### config.mk
export PLATFORM = ihp-sg13g2
export DESIGN_NAME = frame_sum_collector
export DESIGN_NICKNAME = d
export VERILOG_FILES = /design/src/rtl/frame_sum_collector.sv
export SDC_FILE = /design/constraint.sdc
export NUM_CORES = 1
export LEC_CHECK = 0
export ABC_AREA = 0
export BUFFER_PORTS_ARGS = -buffer_cell sg13g2_buf_2
export CELL_PAD_IN_SITES_DETAIL_PLACEMENT = 1
export CELL_PAD_IN_SITES_GLOBAL_PLACEMENT = 2
export CORE_UTILIZATION = 43
export CTS_BUF_LIST = sg13g2_buf_16
export DETAILED_ROUTE_END_ITERATION = 16
export PLACE_DENSITY_LB_ADDON = 0.2
export SETUP_SLACK_MARGIN = 0.2
export SLEW_MARGIN = 30
export SYNTH_ARGS = -nofsm -noshare
export SYNTH_HDL_FRONTEND = slang
export SYNTH_SLANG_ARGS = --single-unit
### constraint.sdc
create_clock -name clk -period 1.81 [get_ports clk]
set_input_delay 0 -clock clk [delete_from_list [all_inputs] [get_ports clk]]
set_output_delay 0 -clock clk [all_outputs]
set_load 0.01 [all_outputs]
### src/rtl/frame_sum_collector.sv
// frame_sum_collector: sums FRAME valid samples per frame into a DEPTH-entry FIFO.
// Optional macro FRAME_SUM_SAT_EN makes the frame accumulator saturate instead of wrap.
module frame_sum_collector #(
  parameter int W     = 8,
  parameter int FRAME = 4,
  parameter int DEPTH = 4,
  parameter int AW    = W + $clog2(FRAME)
) (
  input  logic                     clk,
  input  logic                     rst_n,
  input  logic                     clr,
  input  logic                     in_valid,
  input  logic [W-1:0]             in_data,
  output logic                     out_valid,
  input  logic                     out_ready,
  output logic [AW-1:0]            out_data,
  output logic [$clog2(DEPTH):0]   level,
  output logic                     overflow
);

  localparam int BW = $clog2(FRAME);
  localparam int PW = $clog2(DEPTH);
  localparam int LW = PW + 1;

  logic [AW-1:0] acc_q, acc_d;
  logic [BW-1:0] beat_q, beat_d;
  logic [LW-1:0] wr_q, wr_d;
  logic [LW-1:0] rd_q, rd_d;
  logic          ovf_q, ovf_d;
  logic [AW-1:0] mem_q [DEPTH];
  logic [AW-1:0] mem_d [DEPTH];

  logic [AW-1:0] sum;
  logic [LW-1:0] fill;
  logic          last;
  logic          empty;
  logic          full;
  logic          pop;
  logic          push_req;
  logic          push;
  logic          drop;

`ifdef FRAME_SUM_SAT_EN
  logic [AW:0] wide;
  // Clamp at all-ones; a clamped acc stays clamped since samples are unsigned.
  always_comb begin
    wide = {1'b0, acc_q} + {1'b0, AW'(in_data)};
    sum  = wide[AW] ? '1 : wide[AW-1:0];
  end
`else
  // Plain modulo-2**AW accumulation.
  always_comb begin
    sum = acc_q + AW'(in_data);
  end
`endif

  // Occupancy, handshake and push/drop decisions.
  always_comb begin
    fill     = wr_q - rd_q;
    empty    = (fill == '0);
    full     = (fill == LW'(DEPTH));
    last     = (beat_q == BW'(FRAME - 1));
    pop      = ~empty & out_ready;
    push_req = in_valid & last;
    push     = push_req & (~full | pop);
    drop     = push_req & full & ~pop;
  end

  // Next-state for accumulator, beat counter, FIFO pointers and storage.
  always_comb begin
    acc_d  = acc_q;
    beat_d = beat_q;
    wr_d   = wr_q;
    rd_d   = rd_q;
    ovf_d  = ovf_q;
    mem_d  = mem_q;
    if (clr) begin
      acc_d  = '0;
      beat_d = '0;
      wr_d   = '0;
      rd_d   = '0;
      ovf_d  = 1'b0;
    end else begin
      if (in_valid) begin
        if (last) begin
          acc_d  = '0;
          beat_d = '0;
        end else begin
          acc_d  = sum;
          beat_d = beat_q + BW'(1);
        end
      end
      if (pop) rd_d = rd_q + LW'(1);
      if (push) begin
        wr_d = wr_q + LW'(1);
        mem_d[wr_q[PW-1:0]] = sum;
      end
      if (drop) ovf_d = 1'b1;
    end
  end

  // State registers with asynchronous reset.
  always_ff @(posedge clk or negedge rst_n) begin
    if (!rst_n) begin
      acc_q  <= '0;
      beat_q <= '0;
      wr_q   <= '0;
      rd_q   <= '0;
      ovf_q  <= 1'b0;
      for (int i = 0; i < DEPTH; i++) mem_q[i] <= '0;
    end else begin
      acc_q  <= acc_d;
      beat_q <= beat_d;
      wr_q   <= wr_d;
      rd_q   <= rd_d;
      ovf_q  <= ovf_d;
      mem_q  <= mem_d;
    end
  end

  // Head entry is shown only while the FIFO holds data.
  always_comb begin
    out_valid = ~empty;
    out_data  = empty ? '0 : mem_q[rd_q[PW-1:0]];
    level     = fill;
    overflow  = ovf_q;
  end

endmodule

==> reports/results.env, run 1 <==
FINAL_PERIOD_MINUS_WORST_SETUP_SLACK_PS=1530
SYN-INSTANCE-COUNT=287
CRITICAL-PATH-MAX-STAGE-DELAY_PS=240
POST-SYNTH-TOP-AREA-FRACTION=0.497
SYNTH-SEQ-AREA-SHARE=0.497
WIRELENGTH_MM=10.2
WORSTPATHREQUIRED_PS=1890
HOLD-WORST-SLACK_PS=36.9
CP-START-KIND='register'
WORST_SLEW_MARGIN_REL=0.873
ROUTE.DETAILED.DRC=0
ROOT_BUFFER='buf_16'
VIOLATIONS='max-fanout violations'
DETAILEDROUTE.FIRSTITERATIONVIOLATIONS=117
CP_MAX_FO=8
NUMBER_OF_FLIP_FLOPS_AND_LATCHES_IN_THE_SYNTHESIZED_NETLIST=59
DIE_FOOTPRINT_UM2=22900
AREA_GROWTH_PCT=20.9
MAPPED_NETS=300
MULTI_INPUT_COMB_AREA_UM2=2700
CLOCK_SINKS=59
RUN_STATUS='complete, but fails checks'
WIRE_PER_INST_UM=28.3
SETUP.WORST_PATH.END_CLASS='register'
CTS-ROOT-TO-SINK-BUFFERS=2
SYNTHESIZED_AREA_PER_CELL_UM2=20.3
WIDTH_OF_THE_DIE_UM=151
WORST_IR_DROP_VDD_uV=4730
DRV_FANOUT=1
TIMING.CRITICAL_PATH.CELLS='a22oi_1 > and2_1 > nand4_1 > a221oi_1 > buf_2 > nand2b_1 > xnor2_1 > a21oi_1'
SEQCELLAREA_UM2=2890
GRT_ANTENNA_BEFORE_REPAIR=0
ROWS=30
YOSYSMOSTFREQUENTCELL='dfrbpq_1'
RRSETUPSLACK_PS=280
GRT_OVERFLOW=0
YOSYSTOPAREACELL='dfrbpq_1'
FIRST_PASS_ITERATION_COUNT_OF_THE_DETAILED_ROUTER=4
FINAL_NET_COUNT=370
WORST_R2R_ENDPOINT='mem_q[9]$_DFFE_PN0P_'
DRIVE_ABOVE_1_SHARE=0.178
CTS_MADE_BUFFERS=17
FILL_CELLS=810
SKEW_PS=9.01
FLOORPLAN.IO_PINS=28
PLACEMENT.SETUP.WORST_SLACK_PS=146
SETUP_VIOL=0
CORE-AREA_UM2=13100
SETUP-TNS-FINAL_PS=0
SYN_AREA_UM2=5820
TIMING.FMAX_MHz=654
LEAKAGEPOWER_nW=398
REG2REGPATHDEPTH=8
ROUTE.ANTENNA.REMAINING_NETS=0
POWERDENSITY_nW_PER_UM2=591
CLKTRANSATPATHREGS_PS=20
HOLD_PATH.STARTPOINT='in_valid'
TIMING.FINAL.MAX_SLEW_VIOLATIONS=0
CLOCK_TREE.HTREE_LEVEL_COUNT=4
LEADING_CELL_TYPES_BY_COUNT_AFTER_SYNTHESIS='dfrbpq_1, mux2_1, nor2_1'
RSZ_0062_RAISED_AFTER_GLOBAL_ROUTING='false'
MAXCAPVIOLCOUNT=0
CRITICAL_PATH.SLOWEST_CELL='dfrbpq_1'
POST_DRT_VIA_CELL_RATIO=6.26
HOLD_CLASS='in2reg'
PLACE_HPWL_MM=7.45
NUM_ANTENNA_CELLS=0
HOLD_VIOL=0
HOLDPATHEND='beat_q[0]$_DFFE_PN0P_'
ROUTE.VIAS.TOTAL=2255
YOSYS_WARNINGS=1
NETLIST-CELL-TYPE-COUNT=31
TIMING.HOLD.WORST_PATH_DEPTH=3
CLKLATENCYLATEPIN_PS=210
NWELLTAPS=0
FINALWEIGHTEDCONGESTION=0.465
SYNTHTOPCELLSBYAREA='dfrbpq_1, mux2_1, mux4_1'
GROUTE.USAGE.OVERALL=0.0630
TIMING.CRITICAL_PATH.MAX_DELAY_FAMILY='compound AO/OA/AOI/OAI gates'
TRITONCTS='built'
GRT_START_MAX_NET_PINS=17
CRITICAL_PATH.REG2REG.STARTPOINT='acc_q[5]$_DFFE_PN0P_'
INITIAL_UTILIZATION=0.444
WORST_EP_ARRIVAL_TIME_PS=1610
VIAS_IN_THE_FIRST_GLOBAL_ROUTE=2469
POSTLAYOUTSETUPSLACKWORST_PS=281
BUFFER_AND_INVERTER_COUNT_ON_THE_WORST_PATH=1
WORST-SLEW-PIN-TRANSITION_PS=318
DIE_H_UM=151
CRITICAL_PATH_CLASS='reg2reg'
POST-ROUTE-PERIOD-UTIL=0.845
SYNTH-MAIN-FF-CELL='dfrbpq_1'
GRT_FIRST_PASS_WIRELENGTH_MM=16.4
PORT_BUFFERS=27
-- power by group --
group / internal, mW / switching (mW)
combinational: 0.177 / 0.178
sequential: 1.90 / 0.0545
clock: 1.36 / 0.490
-- stage by stage --
stage / instance area, um2 / std cells / util / power [mW]
final: 7040 / 360 / 0.537 / 4.16
after global routing: 7040 / 360 / 0.537 / 4.30
after CTS: 6970 / 352 / 0.531 / 4.18
after detailed placement: 6110 / 327 / 0.466 / 2.31
after global placement: 6110 / 327 / 0.466 / 2.30
after floorplan: 5820 / 287 / - / 2.20
-- sequential cells by signal (all words and copies together), names as in the netlist --
name      cells
acc_q        10
rd_q          3
beat_q        2
overflow      1
mem_q        40
wr_q          3
-- metal layers --
layer | global-route usage | up-vias | routed length (um)
Metal2 | 0.158 | 1030 | 5590
Metal3 | 0.101 | 10 | 4550
Metal4 | 0 | 0 | 48
Metal1 | - | 1215 | -
Metal5 | 0 | - | 0
-- how the worst max path moves through the flow --
stage / startpoint / to / cells past startpoint
6_report: acc_q[5]$_DFFE_PN0P_ / mem_q[9]$_DFFE_PN0P_ / 8
5_1_grt: acc_q[5]$_DFFE_PN0P_ / mem_q[9]$_DFFE_PN0P_ / 8
4_1_cts: wr_q[1]$_DFFE_PN0P_ / mem_q[21]$_DFFE_PN0P_ / 7
3_5_place_dp: wr_q[1]$_DFFE_PN0P_ / mem_q[7]$_DFFE_PN0P_ / 7
3_3_place_gp: wr_q[1]$_DFFE_PN0P_ / mem_q[5]$_DFFE_PN0P_ / 7
2_1_floorplan: wr_q[0]$_DFFE_PN0P_ / mem_q[4]$_DFFE_PN0P_ / 7
-- tightest hold or removal path: cells and delay by family --
family	cells	cell delay [ps]
xor+xnor	1	90
buf+inv	1	80
simple gates	1	30
-- cell families (layout without fill, tap and decap cells) --
family	after synthesis	count (layout)	share of synthesized area
and+or+nand+nor	87	87	0.137
DFF	59	59	0.497
muxes	46	46	0.178
AOI/OAI and AO/OA	43	43	0.0754
xor gates and xnor gates	29	29	0.0723
buffers and inverters	23	96	0.0408
-- area by class of cell --
cell class	count	area share
sequential	59	0.411
multi-input combinational	205	0.384
clock buffer	17	0.110
timing repair buffer	65	0.0853
inverter	9	0.00696
clock inverter	5	0.00387
-- cells in the final DEF (no fill, tap or decap), drive strengths merged --
cell type    instances
nand3                4
and3                 3
a22oi                9
nor3                 3
nand4                4
nor2                23
a21oi               14
and2                17
buf                 79
or2                  3
a221oi               2
inv                 14
nor2b                5
nor4                 2
nand3b               3
dfrbpq              59
nand2               13
a21o                 6
xnor2               19
mux4                10
mux2                36
nand2b               5
or4                  2
xor2                10
dlygate4sd3          3
o21ai               12
-- timing repair --
action / in CTS / in global routing
hold buffers: 3 / 0
hold endpoints to repair: 7 / 0
pin swaps: 0 / 5
setup endpoints to repair: 8 / 45
setup buffers: 0 / 8
resized for setup: 1 / 4
(Power assumes the default switching activity.)
==> inputs of run 2 (changes only) <==
==> constraint.sdc (replaced) <==
create_clock -name clk -period 1.44 [get_ports clk]
set_input_delay 0 -clock clk [delete_from_list [all_inputs] [get_ports clk]]
set_output_delay 0 -clock clk [all_outputs]
set_load 0.01 [all_outputs]
==> run 2 against run 1 <==
Against the previous run: the flow still finishes with violations (max-fanout violations); sequential cell count unchanged; clock power up 29%; cell area up 9.5%.
==> reports/results.env, run 2 (same netlist as run 1, synthesis figures left out) <==
POWER.SWITCHING_mW=1.00  # +39%
POST_LAYOUT_NONFILLER_INSTANCES=428  # +19%
VIOLATIONS='max-fanout violations'
CORE-AREA_UM2=13100  # unchanged
ROUTE.ANTENNA.REMAINING_NETS=0  # unchanged
CTS_MADE_BUFFERS=17  # unchanged
ROWS=30  # unchanged
GRT_FIRST_PASS_WIRELENGTH_MM=18.4  # +12%
DRIVE_ABOVE_1_SHARE=0.241  # +0.0629
POST-ROUTE-PERIOD-UTIL=0.970  # +0.126
HOLD_VIOL=0  # unchanged
PLACE_HPWL_MM=8.21  # +10%
FLOORPLAN.IO_PINS=28  # unchanged
SETUP.WORST_PATH.END_CLASS='register'
FIRST_PASS_ITERATION_COUNT_OF_THE_DETAILED_ROUTER=4  # unchanged
COMB_POWER_SHARE=0.111  # +0.025
FINALWEIGHTEDCONGESTION=0.458  # -1.4%
TRITONCTS='built'
DETAILED_PLACE.AREA_UM2=6250  # +2.3%
FINAL_PERIOD_MINUS_WORST_SETUP_SLACK_PS=1400  # -132 ps
WIRE_PER_INST_UM=27.0  # -4.3%
HOLD_PATH.STARTPOINT='in_data[0]'
NUM_ANTENNA_CELLS=0  # unchanged
SWITCHING_SHARE=0.184  # +0.0106
PORT_BUFFERS=27  # unchanged
DETAILEDROUTE.FIRSTITERATIONVIOLATIONS=143  # +22%
POWER.SHARE.SEQUENTIAL=0.450  # -0.020
SETUP_VIOL=0  # unchanged
CP_MAX_FO=4  # -4
REG2REGPATHDEPTH=10  # +2
PLACEMENT.SETUP.WORST_SLACK_PS=-37.0  # -183 ps
ROUTE.DETAILED.DRC=0  # unchanged
CTS-ROOT-TO-SINK-BUFFERS=2  # unchanged
TIMING.HOLD.WORST_PATH_DEPTH=3  # unchanged
GRT_START_MAX_NET_PINS=17  # unchanged
DRV_FANOUT=1  # unchanged
CLOCK_TREE.HTREE_LEVEL_COUNT=4  # unchanged
ROUTE.VIAS.TOTAL=2506  # +11%
CP-START-KIND='register'
WORSTPATHREQUIRED_PS=1520  # -370 ps
LAYOUT.CELL_AREA.NON_FILLER_UM2=7710  # +9.5%
FINAL_COMMON_CELL='buf_1'
NWELLTAPS=0  # unchanged
VIAS_IN_THE_FIRST_GLOBAL_ROUTE=2704  # +9.5%
CLOCK_SINKS=59  # unchanged
WORST_EP_ARRIVAL_TIME_PS=1480  # -130 ps
PLACE.DETAILED.INSTANCES=347  # +6.1%
DIE_H_UM=151  # unchanged
RSZ_0062_RAISED_AFTER_GLOBAL_ROUTING='true'
DESIGN_POWER_TOTAL_mW=5.44  # +31%
FINAL_NET_COUNT=429  # +16%
SHARE_CLK_OF_TOTAL_POWER=0.438  # -0.007
INITIAL_UTILIZATION=0.444  # unchanged
POST_DRT_VIA_CELL_RATIO=5.86  # -6.5%
ROOT_BUFFER='buf_16'
CLKTRANSATPATHREGS_PS=20  # about the same
GROUTE.USAGE.OVERALL=0.0705  # +0.00747
CRITICAL_PATH_CLASS='reg2reg'
WORST_SLEW_MARGIN_REL=0.874  # about the same
HOLD_CLASS='in2reg'
GRT_OVERFLOW=0  # unchanged
LARGESTREGISTERS='mem_q x40, acc_q x10'
REGMOSTFLOPS='mem_q'
POWERDENSITY_nW_PER_UM2=706  # +19%
WIDTH_OF_THE_DIE_UM=151  # unchanged
MOSTFREQUENTLAYOUTCELLS='buf_1, dfrbpq_1, buf_2, mux2_1, inv_1'
RUN_STATUS='complete, but fails checks'
POSTLAYOUTSETUPSLACKWORST_PS=42.6  # -238 ps
CLKLATENCYLATEPIN_PS=220  # about the same
TIMING.FMAX_MHz=716  # +9.4%
DIE_FOOTPRINT_UM2=22900  # unchanged
WIRELENGTH_MM=11.6  # +14%
SKEW_PS=13.4  # +4.38 ps
GRT_ANTENNA_BEFORE_REPAIR=0  # unchanged
LEAKAGEPOWER_nW=359  # -9.8%
WORST_IR_DROP_VDD_uV=10900  # +130%
CRITICAL_PATH.REG2REG.STARTPOINT='acc_q[6]$_DFFE_PN0P_'
CRITPATHLAUNCH='acc_q[6]$_DFFE_PN0P_'
AREA_GROWTH_PCT=32.5
NUMBER_OF_FLIP_FLOPS_UNDER_THE_LARGEST_REGISTER_NAME=40  # unchanged
MAXCAPVIOLCOUNT=0  # unchanged
TIMING.FINAL.MAX_SLEW_VIOLATIONS=0  # unchanged
WORST-SLEW-PIN-TRANSITION_PS=317  # -0.921 ps
HOLD-WORST-SLACK_PS=7.42  # -29.5 ps
INTERNAL_POWER_mW=4.44  # +29%
## run 2: worst paths after layout
check	endpoint	slack, ps
setup reg to reg	mem_q[19]$_DFFE_PN0P_	40
min in group asynchronous	rd_q[1]$_DFFE_PN0P_	20
hold reg to reg	overflow$_DFFE_PN0P_	290
max in group asynchronous	mem_q[23]$_DFFE_PN0P_	900
hold / removal	acc_q[0]$_DFFE_PN0P_	7
setup / recovery	mem_q[19]$_DFFE_PN0P_	40
## run 2: through the flow
step,TNS (ps),util
after CTS,0,0.567
final,0,0.588
after global routing,-1110,0.588
after floorplan,0,-
after detailed placement,-70.7,0.477
after global placement,-4.36,0.477
## run 2: cell type report
| cell class | count | area [um2] |
|---|---|---|
| multi-input combinational | 205 | 2750 |
| timing repair buffer | 124 | 1150 |
| clock buffer | 17 | 771 |
| fill | 799 | 5410 |
| inverter | 9 | 49.0 |
| sequential | 59 | 2910 |
| clock inverter | 14 | 76.2 |
## run 2: what timing repair did
item	4_1_cts	5_1_grt
resized for setup	27	21
gates cloned	0	0
hold buffers	1	0
setup buffers	29	20
endpoints found under the setup margin	57	59
pin swaps	21	21
hold endpoints to repair	1	0
## run 2: worst max-delay path, stage by stage (launching register included)
cell and delay, ps:
dfrbpq_2 190, buf_2 80, nand2_1 50, a22oi_1 160, and3_1 190, a221oi_1 80
buf_2 100, nand2b_1 110, xnor2_1 110, buf_2 100, o21ai_1 90
## run 2: power groups by stage
stage	sequential [mW]	combinational [mW]	clock, mW
6_report	2.45	0.606	2.38
5_1_grt	2.46	0.668	2.49
4_1_cts	2.45	0.556	2.40
3_5_place_dp	2.47	0.481	0
3_3_place_gp	2.46	0.466	0
2_1_floorplan	2.45	0.325	0
## run 2: routing by layer
metal	vias to the layer above	global-route usage	wire length, um
Metal5	-	0	0
Metal4	0	0	124
Metal3	21	0.102	4690
Metal2	1138	0.191	6760
Metal1	1347	-	-
==> inputs of run 3 (changes only) <==
--- a/config.mk
+++ b/config.mk
@@ -6,12 +6,13 @@
 export NUM_CORES = 1
 export LEC_CHECK = 0
 export ABC_AREA = 0
-export BUFFER_PORTS_ARGS = -buffer_cell sg13g2_buf_2
 export CELL_PAD_IN_SITES_DETAIL_PLACEMENT = 1
 export CELL_PAD_IN_SITES_GLOBAL_PLACEMENT = 2
-export CORE_UTILIZATION = 43
+export CORE_MARGIN = 30
+export CORE_UTILIZATION = 45
 export CTS_BUF_LIST = sg13g2_buf_16
 export DETAILED_ROUTE_END_ITERATION = 16
+export DONT_BUFFER_PORTS = 1
 export PLACE_DENSITY_LB_ADDON = 0.2
 export SETUP_SLACK_MARGIN = 0.2
 export SLEW_MARGIN = 30
==> run 3 against run 2 <==
Against the previous run: the run ends with max-fanout violations, negative setup slack unresolved; sequential share of layout area rose by 0.31 points; fmax shrank 9.5%; via count up 0.16%; register-to-register slack got worse by 150 ps; critical path depth is the same; sequential power about the same; wire length grew 8.9%; core utilization rose by 0.75 points; cell area is 0.82% lower; clock-buffer cell count stayed put; critical endpoint is now mem_q[36]$_DFFE_PN0P_; largest power group unchanged.
==> reports/results.env, run 3 (same netlist as run 1, synthesis figures left out) <==
DRIVE_ABOVE_1_SHARE=0.247  # +0.00629
CRITICAL_PATH.SLOWEST_CELL='nand2b_2'
INITIAL_UTILIZATION=0.453  # +0.00940
POWER.SWITCHING_uW=999  # -0.33%
SETUP-TNS-FINAL_PS=-2150  # -2150 ps
MAXCAPVIOLCOUNT=0  # unchanged
CLOCK_SINKS=59  # unchanged
POST_DRT_VIA_CELL_RATIO=6.14  # +4.8%
SHARE_CLK_OF_TOTAL_POWER=0.442  # +0.004
WORST-SLEW-PIN-TRANSITION_PS=387  # +70.1 ps
TIMING.FINAL.MAX_SLEW_VIOLATIONS=0  # unchanged
AREA_GROWTH_PCT=31.4
FINAL_NET_COUNT=409  # -4.7%
CP_MAX_FO=8  # +4
ROUTE.DETAILED.DRC=0  # unchanged
NWELLTAPS=0  # unchanged
SWITCHING_SHARE=0.184  # -0.000378
WORST_EP_ARRIVAL_TIME_PS=1640  # +160 ps
PLACE_HPWL_MM=7.41  # -9.7%
CLOCK_TREE.HTREE_LEVEL_COUNT=4  # unchanged
SETUP.WORST_PATH.END_CLASS='register'
DRV_FANOUT=3  # +2
VIOLATIONS='max-fanout violations, negative setup slack'
ROUTE.VIAS.TOTAL=2510  # +0.16%
FLOORPLAN.IO_PINS=28  # unchanged
POWER.SHARE.SEQUENTIAL=0.451  # about the same
POSTLAYOUTSETUPSLACKWORST_PS=-105  # -147 ps
GRT_FIRST_PASS_WIRELENGTH_MM=18.3  # -0.62%
LEAKAGEPOWER_nW=347  # -3.4%
TRITONCTS='built'
CRITICAL_PATH_CLASS='reg2reg'
ROUTE.ANTENNA.REMAINING_NETS=0  # unchanged
CTS-ROOT-TO-SINK-BUFFERS=2  # unchanged
CLKLATENCYLATEPIN_PS=210  # about the same
SKEW_PS=9.40  # -3.99 ps
POWERDENSITY_nW_PER_UM2=711  # +0.70%
NUMBER_OF_FLIP_FLOPS_UNDER_THE_LARGEST_REGISTER_NAME=40  # unchanged
TIMING.CRITICAL_PATH.CELLS='buf_1 > buf_2 > xor2_1 > nand3b_1 > a221oi_1 > nand2b_2 > buf_1 > nor4_2 > buf_8 > mux2_1'
BUFFER_AND_INVERTER_COUNT_ON_THE_WORST_PATH=4  # +1
WIDTH_OF_THE_DIE_UM=174  # +15%
REGMOSTFLOPS='mem_q'
VIAS_IN_THE_FIRST_GLOBAL_ROUTE=2679  # -0.92%
DETAILEDROUTE.FIRSTITERATIONVIOLATIONS=115  # -20%
CTS_MADE_BUFFERS=17  # unchanged
GRT_START_MAX_NET_PINS=60  # +43
CRITICAL-PATH-MAX-STAGE-DELAY_PS=200  # about the same
HOLD_CLASS='in2reg'
RUN_STATUS='complete, but fails checks'
POST-ROUTE-PERIOD-UTIL=1.07  # +0.102
CRITICAL_PATH.MOST_COMMON_CELL='buf_1'
WORST_SLEW_MARGIN_REL=0.846  # -0.0280
PLACEMENT.SETUP.WORST_SLACK_PS=-48.1  # -11.1 ps
WIRE_PER_INST_UM=30.8  # +14%
GRT_OVERFLOW=0  # unchanged
SETUP_VIOL=39  # +39
NUM_ANTENNA_CELLS=0  # unchanged
GROUTE.USAGE.OVERALL=0.0532  # -0.0172
INTERNAL_POWER_mW=4.43  # about the same
MOSTFREQUENTLAYOUTCELLS='buf_1, dfrbpq_1, mux2_1, buf_2, inv_1'
DESIGN_POWER_TOTAL_mW=5.43  # -0.13%
DIE_FOOTPRINT_UM2=30200  # +32%
CORE-AREA_UM2=12800  # -2.1%
COMB_POWER_SHARE=0.107  # -0.004
WIRELENGTH_MM=12.6  # +8.9%
ROOT_BUFFER='buf_16'
CLKTRANSATPATHREGS_PS=20  # about the same
PORT_BUFFERS=0  # -100%
HOLD_VIOL=0  # unchanged
TIMING.CRITICAL_PATH.MAX_DELAY_FAMILY='simple AND/OR/NAND/NOR gates'
GRT_ANTENNA_BEFORE_REPAIR=0  # unchanged
ROWS=30  # unchanged
FINALWEIGHTEDCONGESTION=0.481  # +4.9%
FILL_CELLS=780  # -2.4%
DIE_H_UM=174  # +15%
WORST_IR_DROP_VDD_uV=17500  # +61%
CP-START-KIND='register'
LARGESTREGISTERS='mem_q x40, acc_q x10'
FIRST_PASS_ITERATION_COUNT_OF_THE_DETAILED_ROUTER=4  # unchanged
FINAL_PERIOD_MINUS_WORST_SETUP_SLACK_PS=1540  # +147 ps
FINAL_COMMON_CELL='buf_1'
WORSTPATHREQUIRED_PS=1530  # about the same
TIMING.FMAX_MHz=647  # -9.5%
RSZ_0062_RAISED_AFTER_GLOBAL_ROUTING='true'
[run 3: worst paths after layout]
| kind | depth (start not counted) | slack [ps] | startpoint | to |
|---|---|---|---|---|
| worst max-delay path | 10 | -100 | wr_q[0]$_DFFE_PN0P_ | mem_q[36]$_DFFE_PN0P_ |
| worst min-delay path | 3 | 10 | in_valid | acc_q[5]$_DFFE_PN0P_ |
| worst max register to register | 10 | -100 | wr_q[0]$_DFFE_PN0P_ | mem_q[36]$_DFFE_PN0P_ |
| worst min register to register | 2 | 300 | mem_q[19]$_DFFE_PN0P_ | mem_q[19]$_DFFE_PN0P_ |
| max in group asynchronous | 2 | 640 | rst_n | acc_q[0]$_DFFE_PN0P_ |
| min in group asynchronous | 1 | 610 | rst_n | mem_q[34]$_DFFE_PN0P_ |
[run 3: layer usage]
layer / vias up / global-route usage / routed length (um)
Metal1: 1296 / - / -
Metal4: 0 / 0.000583 / 269
Metal2: 1179 / 0.138 / 7060
Metal5: - / 0 / 0
Metal3: 35 / 0.0812 / 5280
[run 3: repair_timing]
item / 4_1_cts / 5_1_grt
resized for setup: 18 / 51
pin swaps: 18 / 20
hold endpoints to repair: 70 / 50
hold buffers: 5 / 2
setup endpoints to repair: 54 / 64
setup buffers: 39 / 27
[run 3: final cells by class]
type | count | area (um2) | share of cell area
flip-flops and latches | 59 | 2910 | 0.380
repair buffers | 104 | 1030 | 0.135
inverters | 9 | 50.8 | 0.00664
multi-input cells | 205 | 2800 | 0.366
clock buffers | 17 | 771 | 0.101
clock inverters | 15 | 81.6 | 0.0107
[run 3: power groups by stage]
| stage | Combinational [mW] | Sequential (mW) | Clock (mW) |
|---|---|---|---|
| after floorplan | 0.325 | 2.45 | 0 |
| after detailed placement | 0.403 | 2.47 | 0 |
| final | 0.581 | 2.45 | 2.40 |
| after CTS | 0.481 | 2.45 | 2.42 |
| after global routing | 0.638 | 2.46 | 2.50 |
| after global placement | 0.399 | 2.46 | 0 |
[run 3: metrics by stage]
step	util	std cells	area, um2	hold WS, ps
after global routing	0.595	409	7650	35.4
after global placement	0.461	303	5920	67.5
after detailed placement	0.461	303	5920	66.9
after CTS	0.561	379	7200	-89.1
after floorplan	-	287	5860	97.0
final	0.595	409	7650	14.5
[run 3: worst reg2reg max path, delay by kind of cell (launching register included)]
family	cells	stage delay [ps]
AO/OA/AOI/OAI	1	70
XOR/XNOR	1	140
buffers and inverters	4	400
flip-flops	1	190
multiplexers	1	160
AND/OR/NAND/NOR	3	470
